File: config.mk
export PLATFORM = ihp-sg13g2
export DESIGN_NAME = mult_share_ctrl
export DESIGN_NICKNAME = d
export VERILOG_FILES = /design/src/rtl/mult_share_ctrl.sv
export SDC_FILE = /design/constraint.sdc
export NUM_CORES = 1
export LEC_CHECK = 0
export BUFFER_PORTS_ARGS = -buffer_cell sg13g2_buf_4
export CORE_MARGIN = 20
export CORE_UTILIZATION = 35
export CTS_CLUSTER_DIAMETER = 120
export DETAILED_ROUTE_END_ITERATION = 10
export PLACE_DENSITY = 0.66
export RECOVER_POWER = 100
export SLEW_MARGIN = 20
export SYNTH_ARGS = -nofsm -noshare
export SYNTH_HDL_FRONTEND = slang
export SYNTH_SLANG_ARGS = --single-unit
File: constraint.sdc
create_clock -name clk -period 1.8 [get_ports clk]
set_input_delay 0.18 -clock clk [delete_from_list [all_inputs] [get_ports clk]]
set_output_delay 0.18 -clock clk [all_outputs]
set_load 0.05 [all_outputs]
File: src/rtl/mult_share_ctrl.sv
`default_nettype none
// ============================================================================
//  Module   : mult_share_ctrl
//  Purpose  : Sequencing and sharing controller for the calculator's single
//             combinational N-bit unsigned multiplier. It arbitrates
//             round-robin between two operand requesters and latches the
//             winning operands. It drives the shared multiplier, registers
//             the product and returns it over a valid/ready response channel
//             tagged with the requester ID.
//  Ports    :
//             clk, rst_n          - clock, asynchronous active-low reset
//             reqX_valid/ready    - requester X operand handshake (X = 0,1)
//             reqX_a, reqX_b      - requester X operands (N bits)
//             mul_a, mul_b        - operands to the shared multiplier
//             mul_p               - product back from the multiplier (2N bits)
//             rsp_valid/ready     - response handshake
//             rsp_product, rsp_id - registered product and owning requester
//             busy                - controller is not idle
//             op_count            - completed responses, wraps mod 2^CNT_W
//  Revision : 1.0 - initial release
// ============================================================================
module mult_share_ctrl #(
    parameter int N     = 4,
    parameter int CNT_W = 8
) (
    input  logic             clk,
    input  logic             rst_n,

    input  logic             req0_valid,
    output logic             req0_ready,
    input  logic [N-1:0]     req0_a,
    input  logic [N-1:0]     req0_b,

    input  logic             req1_valid,
    output logic             req1_ready,
    input  logic [N-1:0]     req1_a,
    input  logic [N-1:0]     req1_b,

    output logic [N-1:0]     mul_a,
    output logic [N-1:0]     mul_b,
    input  logic [2*N-1:0]   mul_p,

    output logic             rsp_valid,
    input  logic             rsp_ready,
    output logic [2*N-1:0]   rsp_product,
    output logic             rsp_id,

    output logic             busy,
    output logic [CNT_W-1:0] op_count
);

    typedef enum logic [1:0] {
        S_IDLE = 2'd0,
        S_CALC = 2'd1,
        S_RESP = 2'd2
    } state_t;

    localparam logic [CNT_W-1:0] c_cnt_one = {{(CNT_W-1){1'b0}}, 1'b1};

    state_t             r_state;
    logic [N-1:0]       r_op_a;
    logic [N-1:0]       r_op_b;
    logic               r_op_id;
    logic               r_ptr;          // requester that wins a tie
    logic [2*N-1:0]     r_rsp_product;
    logic               r_rsp_id;
    logic               r_rsp_valid;
    logic               r_busy;
    logic [CNT_W-1:0]   r_op_count;

    logic               w_idle;
    logic               w_grant0;
    logic               w_grant1;

    // ------------------------------------------------------------------------
    // Arbitration. A lone valid requester always wins; on a tie the pointer
    // decides. The two grants are mutually exclusive by construction, and
    // they are re-evaluated every cycle so a withdrawn request leaves no
    // trace.
    // ------------------------------------------------------------------------
    assign w_idle   = (r_state == S_IDLE);
    assign w_grant0 = req0_valid & (~req1_valid | ~r_ptr);
    assign w_grant1 = req1_valid & (~req0_valid |  r_ptr);

    assign req0_ready = w_idle & w_grant0;
    assign req1_ready = w_idle & w_grant1;

    // The multiplier sees the operand registers at all times, so its inputs
    // hold the last accepted operands while idle.
    assign mul_a       = r_op_a;
    assign mul_b       = r_op_b;

    assign rsp_valid   = r_rsp_valid;
    assign rsp_product = r_rsp_product;
    assign rsp_id      = r_rsp_id;
    assign busy        = r_busy;
    assign op_count    = r_op_count;

    // ------------------------------------------------------------------------
    // Control FSM with registered outputs.
    // ------------------------------------------------------------------------
    always_ff @(posedge clk or negedge rst_n) begin
        if (!rst_n) begin
            r_state       <= S_IDLE;
            r_op_a        <= '0;
            r_op_b        <= '0;
            r_op_id       <= 1'b0;
            r_ptr         <= 1'b0;
            r_rsp_product <= '0;
            r_rsp_id      <= 1'b0;
            r_rsp_valid   <= 1'b0;
            r_busy        <= 1'b0;
            r_op_count    <= '0;
        end else begin
            case (r_state)
                S_IDLE: begin
                    if (req0_ready) begin
                        r_op_a  <= req0_a;
                        r_op_b  <= req0_b;
                        r_op_id <= 1'b0;
                        r_busy  <= 1'b1;
                        r_state <= S_CALC;
                    end else if (req1_ready) begin
                        r_op_a  <= req1_a;
                        r_op_b  <= req1_b;
                        r_op_id <= 1'b1;
                        r_busy  <= 1'b1;
                        r_state <= S_CALC;
                    end
                end

                // The multiplier has had a full cycle to settle on the
                // operand registers; capture its result.
                S_CALC: begin
                    r_rsp_product <= mul_p;
                    r_rsp_id      <= r_op_id;
                    r_rsp_valid   <= 1'b1;
                    r_state       <= S_RESP;
                end

                S_RESP: begin
                    if (rsp_ready) begin
                        r_rsp_valid <= 1'b0;
                        r_op_count  <= r_op_count + c_cnt_one;
                        // Hand priority to the requester not just served.
                        r_ptr       <= ~r_rsp_id;
                        r_busy      <= 1'b0;
                        r_state     <= S_IDLE;
                    end
                end

                default: begin
                    r_rsp_valid <= 1'b0;
                    r_busy      <= 1'b0;
                    r_state     <= S_IDLE;
                end
            endcase
        end
    end

endmodule
`default_nettype wire

==> summary.md <==
| Metric | Value |
|---|---|
| Setup Fix Bufs, Post-CTS | `0` |
| Tightest Pin Transition | `~250 ps` |
| Post-synthesis sequential area ratio | `0.636` |
| Die height | `approximately 120 um` |
| Post-layout nets | `218` |
| Slew Viols, Final | `0` |
| Total gr overflow | `0` |
| Die area | `0.0150 sq mm` |
| Cells after synthesis | `~120` |
| CTS buffer count | `9` |
| Crit-path cells | `nor2_1, nand3_1, inv_4, buf_1, buf_1` |
| Drt wl/cell | `26.0 um` |
| Filler Cells Inserted | `387` |
| Delay-heaviest family, CP | `buffers and inverters` |
| Cts hold-fix bufs | `0` |
| Leak Pwr | `roughly 230 nW` |
| WP data arrival | `roughly 1200 ps` |
| Top-level I/O count | `58` |
| CP max stage delay | `240 ps` |
| Max-fanout violation count | `0` |
| H-tree levels | `3` |
| Period utilization | `0.747` |
| Worst IR Drop VDD | `a little over 0.009 V` |
| Clock Sinks | `31` |
| Hold crit path type | `primary input to flip-flop` |
| Antenna-violating nets left | `0` |
| Via/cell ratio | `5.36` |
| Placer Congestion | `0.577` |
| RSZ-0062 raised after global routing | `false` |
| Metal4 Routed Length | `16 um` |
| Count of input and output buffers | `57` |
| Status | `finished, final reports clean` |
| Placed cell count | `178` |
| Largest net degree at the start of global routing | `9` |
| N_taps | `0` |
| Standard-cell rows | `21` |
| Syn Area/Cell | `20.4 sq um` |
| Hpwl dp | `4.04 mm` |
| Maximum buffer depth of the clock tree | `2` |
| F_max | `~740 MHz` |
| Synthesized Nets | `roughly 150` |
| Relative slew slack | `0.900` |
| Metal2 WL | `2.27 mm` |
| Critical path required time | `1620 ps` |
| Worst Path Buf+Inv | `3` |
| 1st-iter DRT viols | `32` |
| Die Wd | `about 120 um` |
| Yosys cell types | `23` |
| Commonest cells after routing, fill and taps aside | `buf_1 (39), buf_4 (36), dfrbpq_1 (31), nand2_1 (13), inv_1 (13)` |
| Clock transition at path regs | `40 ps` |
| Setup TNS | `0 ps` |
| First-pass GRT wire length | `7.70 mm` |
| Routed WL | `4.90 mm` |
| Critical Path Slowest Stage Cell | `buf_1` |
| Vias in the first global route | `1148` |
| Final hold viol count | `0` |
| Post-CTS Resized | `0` |
| Area of the mapped netlist | `0.00239 sq mm` |
| Crit Path Class | `flip-flop to output pin` |
| CP most frequent cell | `buf_1` |
| Initial DRT Pass Iterations | `2` |
| Initial antenna violation count | `0` |
| Setup Skew | `2.12 ps` |
| CTS Root Cell | `buf_4` |
| Register bit total from synthesis | `31` |
| DRC violations left | `0` |
| Layout area overhead | `31.4%` |
| Fin cells | `approximately 190` |
| CP max FO | `6` |
| Yosys warnings | `1` |
| Core area | `0.00652 sq mm` |
| Routed vias | `1008` |
| Most common cell after layout, fill and taps aside | `buf_1` |
| Initial core utilization | `0.367` |
| Cell Pwr Density | `about 900 mW/mm^2` |
| Startpoint Class | `flip-flop` |
| Metal3 Wirelength | `2.61 mm` |
| Final min period | `1340 ps` |
| Share of layout cells above drive strength 1 | `0.197` |
| Worst-skew pair later-pin latency | `210 ps` |
| Diodes inserted | `0` |
| Critical Path Sink Type | `output pin` |
| Final setup vio count | `0` |
| Max Cap Viol | `0` |
| All-Layer GR Usage | `0.0477` |
| CTS tree | `built` |
[where the power goes]
group / internal, mW / switching (mW) / total, mW
logic: 0.317 / 0.710 / 1.03
registers: 1.34 / 0.114 / 1.46
clock network: 0.184 / 0.151 / 0.335
[worst reg2reg max path, delay by kind of cell (launching register included)]
kind / cells / stage delay (ps)
and+or+nand+nor: 3 / 660
DFF: 1 / 210
xor gates and xnor gates: 1 / 110
[per-stage QoR]
step                total power, mW  area (sq um)  hold slack, ps  utilization  setup slack (ps)
finish                         2.82          3140             133        0.482               456
global route                   2.97          3140             114        0.482               347
CTS                            3.04          3370             122        0.517               557
detailed placement             2.70          3230             280        0.496               755
global placement               2.68          3230             279        0.496               785
floorplan                      2.24          2390             270            -               862
[path summary, 6_finish.rpt]
path / to / cells past startpoint / startpoint / slack (ps)
max: req0_ready / 5 / r_state[0]$_DFFE_PN0P_ / 460
min: mul_b[0]$_DFFE_PN0P_ / 3 / req1_b[0] / 130
max reg2reg: op_count[7]$_DFFE_PN0P_ / 4 / r_state[0]$_DFFE_PN0P_ / 700
min reg2reg: op_count[7]$_DFFE_PN0P_ / 1 / op_count[7]$_DFFE_PN0P_ / 280
max in group asynchronous: r_ptr$_DFFE_PN0P_ / 3 / rst_n / 1050
min in group asynchronous: mul_b[0]$_DFFE_PN0P_ / 1 / rst_n / 300
[state kept, by name, summed over array words and instances, names as in the netlist]
| register | count |
|---|---|
| mul_b | 4 |
| r_ptr | 1 |
| rsp_id | 1 |
| r_state | 2 |
| rsp_valid | 1 |
| rsp_product | 8 |
| op_count | 8 |
| busy | 1 |
| mul_a | 4 |
| r_op_id | 1 |
[synthesized netlist by cell type]
cell	instances	share of area
nor3_2	1	0.0068
a22oi_1	8	0.036
mux2_1	9	0.068
buf_4	1	0.0061
nand2_1	13	0.039
nor2_1	5	0.015
a21oi_1	8	0.030
o21ai_1	3	0.011
inv_1	12	0.027
nor2b_1	1	0.0038
a21o_1	1	0.0053
buf_2	4	0.015
nand2b_1	2	0.0076
and3_1	1	0.0053
nor2_2	1	0.0046
or2_1	1	0.0038
nand3_1	4	0.015
inv_4	1	0.0046
nor3_1	1	0.0038
xor2_1	3	0.018
dfrbpq_1	31	0.64
xnor2_1	5	0.030
nand3b_1	1	0.0053
[per-layer routing]
| layer | track usage | part of all wire | up-vias |
|---|---|---|---|
| Metal4 | 0 | 0.0033 | 0 |
| Metal5 | 0 | 0 | - |
| Metal1 | - | - | 554 |
| Metal2 | 0.105 | 0.46 | 452 |
| Metal3 | 0.0875 | 0.53 | 2 |
[cell families after synthesis]
logic type                count (synthesis)  synth area share
and+or+nand+nor                          31             0.111
DFF                                      31             0.636
muxes                                     9            0.0683
xor gates and xnor gates                  8            0.0486
AOI/OAI and AO/OA                        20            0.0834
buffers and inverters                    18            0.0532
[layout make-up]
class,count,area [sq um],area share
Clock inverter,1,5.44,0.00173
Timing Repair Buffer,66,675,0.215
Sequential cell,31,1520,0.484
Clock buffer,9,131,0.0416
Inverter,13,76.2,0.0243
Multi-Input combinational cell,68,733,0.234
Note: power is estimated with default switching activity, not from simulation.
